**src/rtl/cvxif_offload_tracker_pkg.sv**
```systemverilog
// Shared types and default sizing for the CV-X-IF offload tracker.
package cvxif_offload_tracker_pkg;

    localparam int XLEN     = 32;
    localparam int DEPTH    = 4;
    localparam int ID_WIDTH = 3;
    localparam int INSTR_W  = 32;

    typedef logic [ID_WIDTH-1:0] id_t;

    typedef struct packed {
        logic [INSTR_W-1:0] instr;
        logic [2*XLEN-1:0]  rs;
        id_t                id;
    } x_issue_req_t;

    typedef struct packed {
        id_t             id;
        logic [XLEN-1:0] data;
        logic            we;
    } x_result_t;

    typedef struct packed {
        logic            valid;
        id_t             id;
        logic [XLEN-1:0] data;
        logic            we;
        logic            ex;
    } wb_t;

endpackage

```
**src/rtl/cvxif_offload_tracker_if.sv**
```systemverilog
// Issue-side request, X issue/result channels and writeback bundle of the offload tracker.
interface cvxif_offload_tracker_if;
    import cvxif_offload_tracker_pkg::*;

    logic                flush_i;
    logic                req_valid_i;
    logic                req_ready_o;
    logic [INSTR_W-1:0]  req_instr_i;
    logic [XLEN-1:0]     req_rs1_i;
    logic [XLEN-1:0]     req_rs2_i;
    logic [ID_WIDTH-1:0] req_id_i;
    logic                x_issue_valid_o;
    logic                x_issue_ready_i;
    logic                x_issue_accept_i;
    logic [INSTR_W-1:0]  x_issue_instr_o;
    logic [2*XLEN-1:0]   x_issue_rs_o;
    logic [ID_WIDTH-1:0] x_issue_id_o;
    logic                x_result_valid_i;
    logic                x_result_ready_o;
    logic [ID_WIDTH-1:0] x_result_id_i;
    logic [XLEN-1:0]     x_result_data_i;
    logic                x_result_we_i;
    logic                wb_valid_o;
    logic [ID_WIDTH-1:0] wb_id_o;
    logic [XLEN-1:0]     wb_data_o;
    logic                wb_we_o;
    logic                wb_ex_o;
    logic                busy_o;

    modport slave (
        input  flush_i, req_valid_i, req_instr_i, req_rs1_i, req_rs2_i, req_id_i,
               x_issue_ready_i, x_issue_accept_i,
               x_result_valid_i, x_result_id_i, x_result_data_i, x_result_we_i,
        output req_ready_o, x_issue_valid_o, x_issue_instr_o, x_issue_rs_o, x_issue_id_o,
               x_result_ready_o, wb_valid_o, wb_id_o, wb_data_o, wb_we_o, wb_ex_o, busy_o
    );

    modport master (
        output flush_i, req_valid_i, req_instr_i, req_rs1_i, req_rs2_i, req_id_i,
               x_issue_ready_i, x_issue_accept_i,
               x_result_valid_i, x_result_id_i, x_result_data_i, x_result_we_i,
        input  req_ready_o, x_issue_valid_o, x_issue_instr_o, x_issue_rs_o, x_issue_id_o,
               x_result_ready_o, wb_valid_o, wb_id_o, wb_data_o, wb_we_o, wb_ex_o, busy_o
    );

endinterface

```
**src/rtl/cvxif_offload_tracker_fifo.sv**
```systemverilog
// Request queue with a combinational head read so the issue channel sees the head with no latency.
module cvxif_offload_tracker_fifo #(
    parameter int FIFO_DEPTH = 4,
    parameter int DATA_W     = 8
) (
    input  logic                        clk_i,
    input  logic                        rst_i,
    input  logic                        flush_i,
    input  logic                        push_i,
    input  logic [DATA_W-1:0]           data_i,
    input  logic                        pop_i,
    output logic [DATA_W-1:0]           data_o,
    output logic                        empty_o,
    output logic [$clog2(FIFO_DEPTH):0] usage_o
);
    localparam int AW = $clog2(FIFO_DEPTH);

    logic [DATA_W-1:0] r_mem [FIFO_DEPTH];
    logic [AW-1:0]     r_wptr;
    logic [AW-1:0]     r_rptr;
    logic [AW:0]       r_cnt;
    logic              w_full;
    logic              w_push;
    logic              w_pop;

    assign w_full  = (r_cnt == (AW+1)'(FIFO_DEPTH));
    assign empty_o = (r_cnt == '0);
    assign w_push  = push_i && !w_full && !flush_i;
    assign w_pop   = pop_i && !empty_o && !flush_i;
    assign data_o  = r_mem[r_rptr];
    assign usage_o = r_cnt;

    always_ff @(posedge clk_i or posedge rst_i) begin
        if (rst_i) begin
            r_wptr <= '0;
            r_rptr <= '0;
            r_cnt  <= '0;
        end else if (flush_i) begin
            r_wptr <= '0;
            r_rptr <= '0;
            r_cnt  <= '0;
        end else begin
            if (w_push) r_wptr <= r_wptr + 1'b1;
            if (w_pop)  r_rptr <= r_rptr + 1'b1;
            case ({w_push, w_pop})
                2'b10:   r_cnt <= r_cnt + 1'b1;
                2'b01:   r_cnt <= r_cnt - 1'b1;
                default: r_cnt <= r_cnt;
            endcase
        end
    end

    always_ff @(posedge clk_i) begin
        if (w_push) r_mem[r_wptr] <= data_i;
    end

endmodule

```
**src/rtl/cvxif_offload_tracker.sv**
```systemverilog
// Queues offloaded instructions, issues them over CV-X-IF and retires each with exactly one writeback
// (coprocessor result or illegal-instruction exception on rejection).
module cvxif_offload_tracker
    import cvxif_offload_tracker_pkg::*;
#(
    parameter int FIFO_DEPTH = DEPTH
) (
    input  logic                    clk_i,
    input  logic                    rst_i,
    cvxif_offload_tracker_if.slave  bus
);
    localparam int CNT_W   = $clog2(FIFO_DEPTH) + 1;
    localparam int NUM_IDS = 2**ID_WIDTH;
    localparam int SUM_W   = ID_WIDTH + 2;

    x_issue_req_t       w_req;
    x_issue_req_t       w_head;
    x_result_t          w_res;
    wb_t                r_wb;
    logic               w_fifo_empty;
    logic [CNT_W-1:0]   w_fifo_cnt;
    logic [NUM_IDS-1:0] r_busy;
    logic [NUM_IDS-1:0] w_busy_next;
    logic [SUM_W-1:0]   w_busy_cnt;
    logic [SUM_W-1:0]   w_inflight;
    logic               r_rej_full;
    id_t                r_rej_id;
    logic               w_req_ready;
    logic               w_push;
    logic               w_issue_valid;
    logic               w_issue_hs;
    logic               w_set;
    logic               w_rej_load;
    logic               w_res_hit;

    assign w_req = '{instr: bus.req_instr_i, rs: {bus.req_rs2_i, bus.req_rs1_i}, id: bus.req_id_i};
    assign w_res = '{id: bus.x_result_id_i, data: bus.x_result_data_i, we: bus.x_result_we_i};

    always_comb begin
        w_busy_cnt = '0;
        for (int i = 0; i < NUM_IDS; i++) begin
            w_busy_cnt = w_busy_cnt + SUM_W'(r_busy[i]);
        end
    end

    // The pending reject slot is deliberately not counted: it never blocks new requests.
    assign w_inflight  = w_busy_cnt + SUM_W'(w_fifo_cnt);
    assign w_req_ready = !rst_i && !bus.flush_i && (w_inflight < SUM_W'(FIFO_DEPTH));
    assign w_push      = bus.req_valid_i && w_req_ready;

    cvxif_offload_tracker_fifo #(
        .FIFO_DEPTH (FIFO_DEPTH),
        .DATA_W     ($bits(x_issue_req_t))
    ) u_req_fifo (
        .clk_i   (clk_i),
        .rst_i   (rst_i),
        .flush_i (bus.flush_i),
        .push_i  (w_push),
        .data_i  (w_req),
        .pop_i   (w_issue_hs),
        .data_o  (w_head),
        .empty_o (w_fifo_empty),
        .usage_o (w_fifo_cnt)
    );

    // Holding issue while a reject is pending keeps the single reject slot from being overrun.
    assign w_issue_valid = !w_fifo_empty && !r_rej_full;
    assign w_issue_hs    = w_issue_valid && bus.x_issue_ready_i && !bus.flush_i;
    assign w_set         = w_issue_hs && bus.x_issue_accept_i;
    assign w_rej_load    = w_issue_hs && !bus.x_issue_accept_i;
    assign w_res_hit     = bus.x_result_valid_i && r_busy[w_res.id] && !bus.flush_i;

    for (genvar gi = 0; gi < NUM_IDS; gi++) begin : g_busy
        assign w_busy_next[gi] = bus.flush_i                                    ? 1'b0 :
                                 (w_set && (w_head.id == ID_WIDTH'(gi)))        ? 1'b1 :
                                 (w_res_hit && (w_res.id == ID_WIDTH'(gi)))     ? 1'b0 :
                                 r_busy[gi];
    end

    always_ff @(posedge clk_i or posedge rst_i) begin
        if (rst_i) r_busy <= '0;
        else       r_busy <= w_busy_next;
    end

    always_ff @(posedge clk_i or posedge rst_i) begin
        if (rst_i) begin
            r_rej_full <= 1'b0;
            r_rej_id   <= '0;
        end else if (bus.flush_i) begin
            r_rej_full <= 1'b0;
        end else if (w_rej_load) begin
            r_rej_full <= 1'b1;
            r_rej_id   <= w_head.id;
        end else if (r_rej_full && !w_res_hit) begin
            r_rej_full <= 1'b0;
        end
    end

    // A matching result always wins the writeback slot; the reject drains on a later free cycle.
    always_ff @(posedge clk_i or posedge rst_i) begin
        if (rst_i) begin
            r_wb <= '0;
        end else begin
            r_wb.valid <= 1'b0;
            if (!bus.flush_i) begin
                if (w_res_hit) begin
                    r_wb <= '{valid: 1'b1, id: w_res.id, data: w_res.data, we: w_res.we, ex: 1'b0};
                end else if (r_rej_full) begin
                    r_wb <= '{valid: 1'b1, id: r_rej_id, data: '0, we: 1'b0, ex: 1'b1};
                end
            end
        end
    end

    assign bus.req_ready_o      = w_req_ready;
    assign bus.x_issue_valid_o  = w_issue_valid;
    assign bus.x_issue_instr_o  = w_issue_valid ? w_head.instr : '0;
    assign bus.x_issue_rs_o     = w_issue_valid ? w_head.rs    : '0;
    assign bus.x_issue_id_o     = w_issue_valid ? w_head.id    : '0;
    assign bus.x_result_ready_o = 1'b1;
    assign bus.wb_valid_o       = r_wb.valid;
    assign bus.wb_id_o          = r_wb.id;
    assign bus.wb_data_o        = r_wb.data;
    assign bus.wb_we_o          = r_wb.we;
    assign bus.wb_ex_o          = r_wb.ex;
    assign bus.busy_o           = !w_fifo_empty || (w_busy_cnt != '0) || r_rej_full;

endmodule

```
**src/flat_wrapper.sv**
```systemverilog
// flat-port wrapper written by rule: the top's interface ports become plain ports
module cvxif_offload_tracker_flat import cvxif_offload_tracker_pkg::*;
#(
    parameter int FIFO_DEPTH = DEPTH
)
  (clk_i, rst_i, bus_flush_i, bus_req_valid_i, bus_req_instr_i, bus_req_rs1_i, bus_req_rs2_i, bus_req_id_i, bus_x_issue_ready_i, bus_x_issue_accept_i, bus_x_result_valid_i, bus_x_result_id_i, bus_x_result_data_i, bus_x_result_we_i, bus_req_ready_o, bus_x_issue_valid_o, bus_x_issue_instr_o, bus_x_issue_rs_o, bus_x_issue_id_o, bus_x_result_ready_o, bus_wb_valid_o, bus_wb_id_o, bus_wb_data_o, bus_wb_we_o, bus_wb_ex_o, bus_busy_o);
  cvxif_offload_tracker_if bus_i ();
  input  logic clk_i;
  input  logic rst_i;
  input wire logic [$bits(bus_i.flush_i)-1:0] bus_flush_i;
  input wire logic [$bits(bus_i.req_valid_i)-1:0] bus_req_valid_i;
  input wire logic [$bits(bus_i.req_instr_i)-1:0] bus_req_instr_i;
  input wire logic [$bits(bus_i.req_rs1_i)-1:0] bus_req_rs1_i;
  input wire logic [$bits(bus_i.req_rs2_i)-1:0] bus_req_rs2_i;
  input wire logic [$bits(bus_i.req_id_i)-1:0] bus_req_id_i;
  input wire logic [$bits(bus_i.x_issue_ready_i)-1:0] bus_x_issue_ready_i;
  input wire logic [$bits(bus_i.x_issue_accept_i)-1:0] bus_x_issue_accept_i;
  input wire logic [$bits(bus_i.x_result_valid_i)-1:0] bus_x_result_valid_i;
  input wire logic [$bits(bus_i.x_result_id_i)-1:0] bus_x_result_id_i;
  input wire logic [$bits(bus_i.x_result_data_i)-1:0] bus_x_result_data_i;
  input wire logic [$bits(bus_i.x_result_we_i)-1:0] bus_x_result_we_i;
  output wire logic [$bits(bus_i.req_ready_o)-1:0] bus_req_ready_o;
  output wire logic [$bits(bus_i.x_issue_valid_o)-1:0] bus_x_issue_valid_o;
  output wire logic [$bits(bus_i.x_issue_instr_o)-1:0] bus_x_issue_instr_o;
  output wire logic [$bits(bus_i.x_issue_rs_o)-1:0] bus_x_issue_rs_o;
  output wire logic [$bits(bus_i.x_issue_id_o)-1:0] bus_x_issue_id_o;
  output wire logic [$bits(bus_i.x_result_ready_o)-1:0] bus_x_result_ready_o;
  output wire logic [$bits(bus_i.wb_valid_o)-1:0] bus_wb_valid_o;
  output wire logic [$bits(bus_i.wb_id_o)-1:0] bus_wb_id_o;
  output wire logic [$bits(bus_i.wb_data_o)-1:0] bus_wb_data_o;
  output wire logic [$bits(bus_i.wb_we_o)-1:0] bus_wb_we_o;
  output wire logic [$bits(bus_i.wb_ex_o)-1:0] bus_wb_ex_o;
  output wire logic [$bits(bus_i.busy_o)-1:0] bus_busy_o;
  assign bus_i.flush_i = bus_flush_i;
  assign bus_i.req_valid_i = bus_req_valid_i;
  assign bus_i.req_instr_i = bus_req_instr_i;
  assign bus_i.req_rs1_i = bus_req_rs1_i;
  assign bus_i.req_rs2_i = bus_req_rs2_i;
  assign bus_i.req_id_i = bus_req_id_i;
  assign bus_i.x_issue_ready_i = bus_x_issue_ready_i;
  assign bus_i.x_issue_accept_i = bus_x_issue_accept_i;
  assign bus_i.x_result_valid_i = bus_x_result_valid_i;
  assign bus_i.x_result_id_i = bus_x_result_id_i;
  assign bus_i.x_result_data_i = bus_x_result_data_i;
  assign bus_i.x_result_we_i = bus_x_result_we_i;
  assign bus_req_ready_o = bus_i.req_ready_o;
  assign bus_x_issue_valid_o = bus_i.x_issue_valid_o;
  assign bus_x_issue_instr_o = bus_i.x_issue_instr_o;
  assign bus_x_issue_rs_o = bus_i.x_issue_rs_o;
  assign bus_x_issue_id_o = bus_i.x_issue_id_o;
  assign bus_x_result_ready_o = bus_i.x_result_ready_o;
  assign bus_wb_valid_o = bus_i.wb_valid_o;
  assign bus_wb_id_o = bus_i.wb_id_o;
  assign bus_wb_data_o = bus_i.wb_data_o;
  assign bus_wb_we_o = bus_i.wb_we_o;
  assign bus_wb_ex_o = bus_i.wb_ex_o;
  assign bus_busy_o = bus_i.busy_o;
  cvxif_offload_tracker #(.FIFO_DEPTH(FIFO_DEPTH)) u_core (.clk_i(clk_i), .rst_i(rst_i), .bus(bus_i));
endmodule
```
**config.mk**
```make
export PLATFORM = ihp-sg13g2
export DESIGN_NAME = cvxif_offload_tracker_flat
export DESIGN_NICKNAME = d
export VERILOG_FILES = /design/src/rtl/cvxif_offload_tracker_pkg.sv /design/src/rtl/cvxif_offload_tracker_if.sv /design/src/rtl/cvxif_offload_tracker_fifo.sv /design/src/rtl/cvxif_offload_tracker.sv /design/src/flat_wrapper.sv
export SDC_FILE = /design/constraint.sdc
export NUM_CORES = 1
export LEC_CHECK = 0
export BUFFER_PORTS_ARGS = -buffer_cell sg13g2_buf_2
export CAP_MARGIN = 15
export CORE_ASPECT_RATIO = 1.75
export CORE_MARGIN = 24
export CORE_UTILIZATION = 40
export CTS_BUF_LIST = sg13g2_buf_4 sg13g2_buf_8 sg13g2_buf_16
export DETAILED_ROUTE_END_ITERATION = 12
export MAX_ROUTING_LAYER = Metal4
export PLACE_DENSITY = 0.57
export SYNTH_ARGS = -nofsm -noshare
export SYNTH_HDL_FRONTEND = slang
export SYNTH_SLANG_ARGS = --single-unit
```
**constraint.sdc**
```tcl
create_clock -name clk_i -period 3.9 [get_ports clk_i]
set_input_delay 0.195 -clock clk_i [delete_from_list [all_inputs] [get_ports clk_i]]
set_output_delay 0.195 -clock clk_i [all_outputs]
set_load 0.01 [all_outputs]
```
==> results of run 1 <==
-- cells by family (layout without fill, tap and decap cells) --
kind of cell	Yosys count	count (layout)
mux	506	506
buf+inv	171	574
other cells	1	397
xor+xnor	10	10
compound gates	82	82
flops	453	453
simple gates	230	230
-- registers in the layout (all words and copies together) (netlist names), 2 cells and up --
register,count
u_core.u_req_fifo.r_rptr,2
u_core.u_req_fifo.r_mem,396
u_core.bus.wb_data_o,32
u_core.u_req_fifo.usage_o,3
u_core.r_busy,8
u_core.r_rej_id,3
u_core.u_req_fifo.r_wptr,2
u_core.bus.wb_id_o,3
-- final cells by class --
cell class | count | area (um2)
Clock buffer | 82 | 3700
Timing Repair Buffer | 446 | 3860
Multi-Input combinational cell | 828 | 14300
Fill cell | 5238 | 48600
Tie cell | 397 | 2880
Inverter | 46 | 250
Sequential cell | 453 | 22200
-- critical path, cell delays in order (launching register included) --
cell and delay (ns):
dfrbpq_1 0.20, buf_1 0.14, o21ai_1 0.14, nand2_1 0.10, a221oi_1 0.36, and4_1 0.28
nand2_1 0.23, nor4_2 0.54, buf_1 0.33, buf_1 0.28, mux2_1 0.22
-- per-stage QoR --
step / utilization [%] / area [um2] / std cells / hold WS [ns] / worst slack (ns)
final: 49.3 / 47200 / 2252 / 0.0603 / 0.963
after global routing: 49.3 / 47200 / 2252 / 0.00153 / 0.666
after CTS: 49.2 / 47200 / 2251 / 0.00106 / 0.873
after detailed placement: 45.3 / 43400 / 2163 / 0.281 / 0.889
after global placement: 45.3 / 43400 / 2163 / 0.276 / 0.972
after floorplan: - / 41500 / 1849 / 0.291 / 1.57
-- metal layers --
metal   vias to the layer above  GRT usage, %  part of all wire (%)
Metal1                     6897             -                     -
Metal3                      117          12.1                    45
Metal4                        0        0.0657                   1.1
Metal5                        -             -                     0
Metal2                     5921          18.7                    54
-- Yosys cell counts (5+ instances only) --
master / instances / area [um2]
a21o_1: 5 / 63.5
a21oi_1: 14 / 127
a221oi_1: 5 / 72.6
and2_1: 103 / 934
buf_1: 68 / 494
buf_16: 9 / 408
buf_2: 9 / 81.6
buf_8: 36 / 849
dfrbpq_1: 453 / 22200
inv_1: 46 / 250
mux2_1: 405 / 7350
mux4_1: 101 / 3850
nand2_1: 16 / 116
nand2b_1: 6 / 54.4
nand3_1: 36 / 327
nand4_1: 5 / 54.4
nor2_1: 16 / 116
nor3_1: 11 / 99.8
o21ai_1: 57 / 517
or2_1: 6 / 54.4
or3_1: 5 / 63.5
xnor2_1: 7 / 102
-- repair_timing --
| item | in CTS | in global routing |
|---|---|---|
| hold endpoints to repair | 6 | 1 |
| endpoints found under the setup margin | 0 | 0 |
| hold buffers | 6 | 1 |
-- worst paths after layout --
path / start / endpoint / slack [ns] / cells past startpoint
max reg2reg: u_core.r_busy[6] / u_core.u_req_fifo.r_mem[0][96] / 0.96 / 10
max: u_core.r_busy[6] / u_core.u_req_fifo.r_mem[0][96] / 0.96 / 10
max in group asynchronous: rst_i / u_core.bus.wb_data_o[18] / 2.76 / 6
min reg2reg: u_core.bus.wb_data_o[19] / u_core.bus.wb_data_o[19] / 0.28 / 2
min: bus_x_result_data_i[2] / u_core.bus.wb_data_o[2] / 0.06 / 3
min in group asynchronous: rst_i / u_core.bus.wb_data_o[30] / 0.19 / 2
-- power breakdown --
group	total [W]	switching (W)	internal (W)
sequential	0.00733	0.000216	0.00711
combinational	0.00171	0.000719	0.000988
clock	0.00449	0.00146	0.00303
total	0.0135	0.00239	0.0111
==> summary.txt, run 1 <==
Vias post-DR = 12,900
Pins over their fanout limit = 1
VDD IR max = 0.00626 V
Measured slew at the worst slew-check pin = 0.572 ns
DR WL/cell = 33.7 um
Worst-path clk slew = 0.02 ns
PostCTS Resize Cnt = 0
Final #Nets = 2,388
Unrepaired setup endpoints after global routing = no
Outcome = complete, but fails checks
Clk buf depth = 3
Final setup violation count = 0
Most frequent cells in the layout = dfrbpq_1, mux2_1, tiehi, buf_2, buf_1
Die height = 459 um
Cell Area, Synth = 0.0386 mm2
CTS Buf Count = 74
Area Overhead vs Synth = 22.1%
Grt ovf = 0
Antenna violations before repair = 0
Main synth FF type = dfrbpq_1
Clock Root Buffer = buf_16
Worst skew pair latency = 0.32 ns
Hold Path Class = in -> reg
H-tree depth = 4
Required time worst endpoint = 4.09 ns
Wire length on Metal3 = 33,900 um
Simple-gate share of the synthesized area = 5.66%
Final Cycle Share = 75.3%
Initial core utilization = 40.3%
Die Width = 283 um
FF+latch count, synth = 453
Post-CTS Setup Inserts = 0
Number of global-route vias before repair = 14,700
Vias per cell = 5.74
Max Slew Vio Count = 0
Global-route wire length before repair = 113,000 um
Crit-path max FO = 8
Endpoint class of the critical path = flop
CTS Sinks = 453
Skew final = 0.00809 ns
Sequential fraction of the synthesis area = 57.4%
Port buffer count = 281
Tap Count = 0
Synthesis warning total = 1
Startpoint Class = flop
First drt pass iteration count = 6
Metal4 WL = 858 um
Failing checks = max-fanout violations
CTS tree = done
Post-layout min period = 2.94 ns
Detailed Place HPWL = 58,900 um
Setup CP Type = reg -> reg
Largest net degree at the start of global routing = 17
Hold Fails Final Rpt = 0
Post-route Metal2 wirelength = 41,000 um
Compound-gate portion of the synthesized area = 2.05%
Inserted Diodes = 0
Residual DRC count = 0
Commonest non-fill, non-tap cell in the layout = dfrbpq_1
Power Total = 0.0135 W
Post-synthesis xor/xnor area fraction = 0.376%
Unique masters post-synth = 35
Number of DRC markers in iteration 0 = 446
Setup TNS = 0 ns
Total GRT Usage = 10.4%
GPL Wtd Cong = 0.722
Static Leak = 3360 nW
CP arrival = 3.13 ns
Rel. slew slack = 77.2%
FMAX = 340 MHz
Largest family of logic cells by synthesized area = multiplexers
PD cells = 287 mW/mm2
Share of cells above drive strength 1 = 17.0%
Post-synthesis mux area share = 29.0%
Cell count after synthesis = 1,453
Top-Level Pins = 283
Routed WL = 75,800 um
# rows = 108
Max Cap Viol = 0
Core ar. = 0.0958 mm2
Die Area = 0.130 mm2
Syn avg cell area = 26.6 um2
Antenna Violating Nets Remaining = 0
No activity file was read; power rests on OpenSTA's default activity.
==> run 2, diff against run 1 <==
--- a/config.mk
+++ b/config.mk
@@ -13,7 +13,7 @@
 export CTS_BUF_LIST = sg13g2_buf_4 sg13g2_buf_8 sg13g2_buf_16
 export DETAILED_ROUTE_END_ITERATION = 12
 export MAX_ROUTING_LAYER = Metal4
-export PLACE_DENSITY = 0.57
+export PLACE_DENSITY = 0.59
 export SYNTH_ARGS = -nofsm -noshare
 export SYNTH_HDL_FRONTEND = slang
 export SYNTH_SLANG_ARGS = --single-unit
==> constraint.sdc (replaced) <==
create_clock -name clk_i -period 2.45 [get_ports clk_i]
set_input_delay 0.1225 -clock clk_i [delete_from_list [all_inputs] [get_ports clk_i]]
set_output_delay 0.1225 -clock clk_i [all_outputs]
set_load 0.01 [all_outputs]
==> summary.txt, run 2 (same netlist as run 1, synthesis figures left out) <==
Outcome = complete, but fails checks
Failing checks = max-fanout violations
Max reg flops = 396 (unchanged)
Inserted Diodes = 0 (unchanged)
Skew final = 0.0274 ns (+0.0193 ns)
Detailed Place HPWL = 60,100 um (+1.9%)
Antenna Violating Nets Remaining = 0 (unchanged)
Hold Fails Final Rpt = 0 (unchanged)
# rows = 108 (unchanged)
Pins over their fanout limit = 1 (unchanged)
First drt pass iteration count = 4 (-2)
GPL Wtd Cong = 0.741 (+2.7%)
Total GRT Usage = 10.8% (+0.36 points)
Top-Level Pins = 283 (unchanged)
Startpoint Class = flop
Worst-path clk slew = 0.02 ns (about the same)
Clk buf depth = 3 (unchanged)
Max Cap Viol = 0 (unchanged)
Commonest non-fill, non-tap cell in the layout = dfrbpq_1
Measured slew at the worst slew-check pin = 0.390 ns (-0.182 ns)
Largest net degree at the start of global routing = 17 (unchanged)
Grt ovf = 0 (unchanged)
Setup TNS = 0 ns (unchanged)
H-tree depth = 4 (unchanged)
Most flop-heavy register = u_core.u_req_fifo.r_mem
Port buffer count = 281 (unchanged)
Metal4 WL = 537 um (-37%)
Vias per cell = 5.65 (-1.7%)
Sw Ratio = 17.9% (+0.19 points)
Endpoint class of the critical path = flop
Unrepaired setup endpoints after global routing = no
VDD IR max = 0.00428 V (-32%)
Area Overhead vs Synth = 28.8%
Wire length on Metal3 = 34,500 um (+1.8%)
Post-route Metal2 wirelength = 43,600 um (+6.4%)
RR Endpoint = u_core.u_req_fifo.r_mem[1][68]
WHS Path Cells = 5 (+2)
Most frequent cells in the layout = dfrbpq_1, mux2_1, tiehi, buf_2, dlygate4sd3_1
Setup CP Type = reg -> reg
Final #Nets = 2,541 (+6.4%)
Cell family with most CP delay = buffers and inverters
Number of global-route vias before repair = 15,400 (+4.6%)
Sequential Power Share = 53.7% (-0.5 points)
Net switching power = 0.00388 W (+62%)
Util after Layout = 52.0% (+2.7 points)
CP max stage cell = dfrbpq_1
Logic pwr share = 13.4% (+0.8 points)
Die height = 459 um (unchanged)
Number of DRC markers in iteration 0 = 557 (+25%)
Share of cells above drive strength 1 = 18.7% (+1.7 points)
Required time worst endpoint = 2.66 ns (-1.43 ns)
Global-route wire length before repair = 118,000 um (+4.1%)
Max incr delay on CP = 0.22 ns (-0.32 ns)
Clock Root Buffer = buf_16
FF-to-FF setup slack = 0.21 ns (-0.75 ns)
FF-to-FF path depth = 14 (+4)
Worst r2r src = u_core.r_busy[2]
FMAX = 446 MHz (+31%)
Static Leak = 3260 nW (-2.8%)
Final Cycle Share = 91.4% (+16 points)
Max Slew Vio Count = 0 (unchanged)
Crit path top cell by count = buf_2
Core ar. = 0.0958 mm2 (unchanged)
Residual DRC count = 0 (unchanged)
Routed WL = 78,700 um (+3.9%)
Vias post-DR = 13,600 (+5.0%)
Initial core utilization = 40.3% (unchanged)
CP Cell Sequence = buf_2 > xnor2_1 > a221oi_1 > nor3_2 > o21ai_1 > nand2b_1 > a221oi_1 > buf_2 > nor4_2 > buf_2 > buf_1 > buf_2 > buf_1 > mux2_1
CTS tree = done
Rel. slew slack = 84.4% (+7.2 points)
DR WL/cell = 32.7 um (-2.7%)
Hold Path Origin = bus_req_valid_i
Final setup violation count = 0 (unchanged)
Die Width = 283 um (unchanged)
CTS Buf Count = 74 (unchanged)
Antenna violations before repair = 0 (unchanged)
CTS Sinks = 453 (unchanged)
Hold Path Class = in -> reg
Crit-path max FO = 7 (-1)
CP arrival = 2.45 ns (-0.68 ns)
PD cells = 437 mW/mm2 (+52%)
Tap Count = 0 (unchanged)
Hold endpoint = u_core.u_req_fifo.usage_o[2]
Worst skew pair latency = 0.33 ns (about the same)
Die Area = 0.130 mm2 (unchanged)
Clock power share = 32.9% (-0.3 points)
WP buf/inv = 6 (+3)
Post-layout min period = 2.24 ns (-0.697 ns)
Int Pwr = 0.0179 W (+60%)
[run 2: changes by cell type in the layout (fill, tap and decap cells not counted), moves of 3 or more]
cell / previous run / this run
buf_8: 2 / 5
dlygate4sd3_1: 7 / 137
buf_1: 145 / 104
buf_2: 291 / 327
buf_4: 2 / 27
[run 2: how the worst max path moves through the flow]
stage,slack [ns],startpoint,end,depth (start not counted)
6_report,0.21,u_core.r_busy[2],u_core.u_req_fifo.r_mem[1][68],14
5_1_grt,0.004,u_core.r_busy[2],u_core.u_req_fifo.r_mem[0][60],14
3_5_place_dp,0.07,u_core.r_busy[6],u_core.u_req_fifo.r_mem[1][19],10
2_1_floorplan,0.19,rst_i,u_core.u_req_fifo.r_mem[0][0],9
3_3_place_gp,0.15,u_core.r_busy[0],u_core.u_req_fifo.r_mem[2][35],10
4_1_cts,0.04,u_core.r_busy[6],u_core.u_req_fifo.r_mem[2][65],10
[run 2: final cells by class]
class / count / area [um2]
fillers: 5006 / 46000
flip-flops and latches: 453 / 22200
multi-input cells: 828 / 14300
repair buffers: 599 / 6440
clock buffers: 82 / 3700
tie cells: 397 / 2880
inverters: 46 / 250
[run 2: tightest hold or removal path, delay by kind of cell]
| family | cells | cell delay [ns] |
|---|---|---|
| AOI/OAI and AO/OA | 1 | 0.06 |
| and+or+nand+nor | 3 | 0.17 |
| buffers and inverters | 1 | 0.09 |
[run 2: what timing repair did]
action                                  4_1_cts  5_1_grt
setup buffers                                 0        7
hold buffers                                132        5
endpoints found under the hold margin       415       11
endpoints found under the setup margin        0      303
resized for setup                             0       24
[run 2: per-stage QoR]
step | worst slack [ns] | cell area [um2] | total power [W] | instances | hold WS, ns
floorplan | 0.188 | 41500 | 0.0135 | 1849 | 0.233
CTS | 0.0418 | 49600 | 0.0219 | 2393 | 0.000587
global route | 0.00368 | 49800 | 0.0225 | 2405 | 0.0298
finish | 0.210 | 49800 | 0.0217 | 2405 | 0.150
detailed placement | 0.0733 | 43700 | 0.0145 | 2179 | 0.282
global placement | 0.147 | 43700 | 0.0145 | 2179 | 0.276
[run 2: per-layer routing]
layer,track usage [%],vias up,part of all wire (%)
Metal1,-,7206,-
Metal2,19.7,6270,55
Metal3,12.3,105,44
Metal4,0,0,0.68
Metal5,-,-,0
[run 2: power by group through the flow]
stage / combinational [W] / clock (W) / sequential (W)
detailed placement: 0.00278 / 0 / 0.0118
global route: 0.00317 / 0.00754 / 0.0118
finish: 0.00291 / 0.00716 / 0.0117
CTS: 0.00294 / 0.00725 / 0.0117
global placement: 0.00277 / 0 / 0.0117
floorplan: 0.00186 / 0 / 0.0116
==> run 3, diff against run 2 <==
--- a/config.mk
+++ b/config.mk
@@ -12,7 +12,6 @@
 export CORE_UTILIZATION = 40
 export CTS_BUF_LIST = sg13g2_buf_4 sg13g2_buf_8 sg13g2_buf_16
 export DETAILED_ROUTE_END_ITERATION = 12
-export MAX_ROUTING_LAYER = Metal4
 export PLACE_DENSITY = 0.59
 export SYNTH_ARGS = -nofsm -noshare
 export SYNTH_HDL_FRONTEND = slang
==> summary.txt, run 3 (same netlist as run 1, synthesis figures left out) <==
Outcome = complete, but fails checks
Failing checks = max-fanout violations
Power Total = 0.0218 W (about the same)
CTS tree = done
Storage cell area = 0.0222 mm2 (unchanged)
Antenna Violating Nets Remaining = 0 (unchanged)
Post-layout min period = 2.25 ns (+0.00909 ns)
Max Slew Vio Count = 0 (unchanged)
Final setup violation count = 0 (unchanged)
DR WL/cell = 32.8 um (+0.29%)
Initial core utilization = 40.3% (unchanged)
Max reg flops = 396 (unchanged)
Worst skew pair latency = 0.33 ns (about the same)
Vias post-DR = 13,700 (+0.73%)
Die Width = 283 um (unchanged)
Clk buf depth = 3 (unchanged)
VDD IR max = 0.00430 V (+0.58%)
Final #Nets = 2,541 (unchanged)
Area Overhead vs Synth = 28.8% (unchanged)
Unrepaired setup endpoints after global routing = no
Total GRT Usage = 7.81% (-3.0 points)
Crit path top cell by count = buf_2
H-tree depth = 4 (unchanged)
FMAX = 445 MHz (-0.40%)
Startpoint Class = flop
Residual DRC count = 0 (unchanged)
Global-route wire length before repair = 118,000 um (-0.31%)
Max incr delay on CP = 0.23 ns (about the same)
Crit-path max FO = 7 (unchanged)
First drt pass iteration count = 4 (unchanged)
PD cells = 437 mW/mm2 (about the same)
Die height = 459 um (unchanged)
Vias per cell = 5.69 (+0.73%)
Required time worst endpoint = 2.66 ns (about the same)
Clock Root Buffer = buf_16
Die Area = 0.130 mm2 (unchanged)
Final Cycle Share = 91.8% (+0.37 points)
Multi-input logic area = 0.0143 mm2 (unchanged)
Detailed Place HPWL = 60,100 um (unchanged)
CP Cell Sequence = buf_2 > xnor2_1 > a221oi_1 > nor3_2 > o21ai_1 > nand2b_1 > a221oi_1 > buf_2 > nor4_2 > buf_2 > buf_1 > buf_2 > buf_1 > mux2_1
Number of DRC markers in iteration 0 = 560 (+0.54%)
Skew final = 0.0275 ns (+0.0000986 ns)
CTS Sinks = 453 (unchanged)
Setup CP Type = reg -> reg
Measured slew at the worst slew-check pin = 0.392 ns (+0.00212 ns)
Hold Fails Final Rpt = 0 (unchanged)
Number of global-route vias before repair = 15,300 (-0.51%)
Util after Layout = 52.0% (unchanged)
Share of cells above drive strength 1 = 18.7% (unchanged)
Most frequent cells in the layout = dfrbpq_1, mux2_1, tiehi, buf_2, dlygate4sd3_1
Inserted Diodes = 0 (unchanged)
CTS Buf Count = 74 (unchanged)
Static Leak = 3260 nW (unchanged)
Max Cap Viol = 0 (unchanged)
Setup TNS = 0 ns (unchanged)
Grt ovf = 0 (unchanged)
CP arrival = 2.46 ns (about the same)
Antenna violations before repair = 0 (unchanged)
Pins over their fanout limit = 1 (unchanged)
Endpoint class of the critical path = flop
Commonest non-fill, non-tap cell in the layout = dfrbpq_1
# rows = 108 (unchanged)
# fillers = 5,006 (unchanged)
Tap Count = 0 (unchanged)
Most flop-heavy register = u_core.u_req_fifo.r_mem
Routed WL = 79,000 um (+0.29%)
CP max stage cell = dfrbpq_1
GPL Wtd Cong = 0.590 (-20%)
Worst-path clk slew = 0.02 ns (about the same)
Hold Path Class = in -> reg
Largest net degree at the start of global routing = 17 (unchanged)
Port buffer count = 281 (unchanged)
Top-Level Pins = 283 (unchanged)
Rel. slew slack = 84.4% (-0.084 points)
Core ar. = 0.0958 mm2 (unchanged)
## run 3: cell counts in the layout (fill, tap and decap cells not counted)
Identical to the previous run, type by type.
## run 3: metal layers
metal   wire length [um]  global-route usage (%)  vias to the layer above
Metal1                 -                       -                     7208
Metal4               670                 0.00328                        0
Metal2             43700                    19.6                     6346
Metal3             34600                    12.3                      126
Metal5                 0                       0                        -
## run 3: stage by stage
step / hold slack [ns] / instance area, um2 / instances / worst slack [ns]
after floorplan: 0.233 / 41500 / 1849 / 0.188
after global placement: 0.276 / 43700 / 2179 / 0.147
after detailed placement: 0.282 / 43700 / 2179 / 0.0733
after CTS: 0.000587 / 49600 / 2393 / 0.0418
after global routing: 0.0295 / 49800 / 2405 / 0.00367
final: 0.146 / 49800 / 2405 / 0.201
## run 3: path summary, 6_finish.rpt
path,startpoint,to,slack [ns],depth (start not counted)
max,u_core.r_busy[2],u_core.u_req_fifo.r_mem[1][68],0.20,14
min,bus_req_valid_i,u_core.u_req_fifo.usage_o[2],0.15,5
max reg2reg,u_core.r_busy[2],u_core.u_req_fifo.r_mem[1][68],0.20,14
min reg2reg,u_core.bus.wb_data_o[14],u_core.bus.wb_data_o[14],0.29,2
max in group asynchronous,rst_i,u_core.bus.wb_data_o[6],1.22,6
min in group asynchronous,rst_i,u_core.bus.wb_id_o[2],0.18,2
## run 3: repair_timing
action / in CTS / in global routing
endpoints found under the hold margin: 415 / 11
hold buffers: 132 / 5
gates resized for setup: 0 / 24
setup buffers: 0 / 7
setup endpoints to repair: 0 / 303
## run 3: area by class of cell
cell class	instances	area share, %
sequential	453	44.6
tie	397	5.79
timing repair buffer	599	12.9
inverter	46	0.503
clock buffer	82	7.43
multi-input combinational	828	28.8
## run 3: critical path, delay by kind of cell (launching register included)
family | cells | cell delay (ns)
buffers and inverters | 6 | 0.82
AOI/OAI and AO/OA | 3 | 0.42
and+or+nand+nor | 3 | 0.34
DFF | 1 | 0.23
muxes | 1 | 0.21
xor gates and xnor gates | 1 | 0.09
## run 3: report_power, final
part | internal [W] | switching [W]
clock network | 0.00483 | 0.00233
registers | 0.0113 | 0.000356
logic | 0.00171 | 0.00121
total | 0.0179 | 0.00390
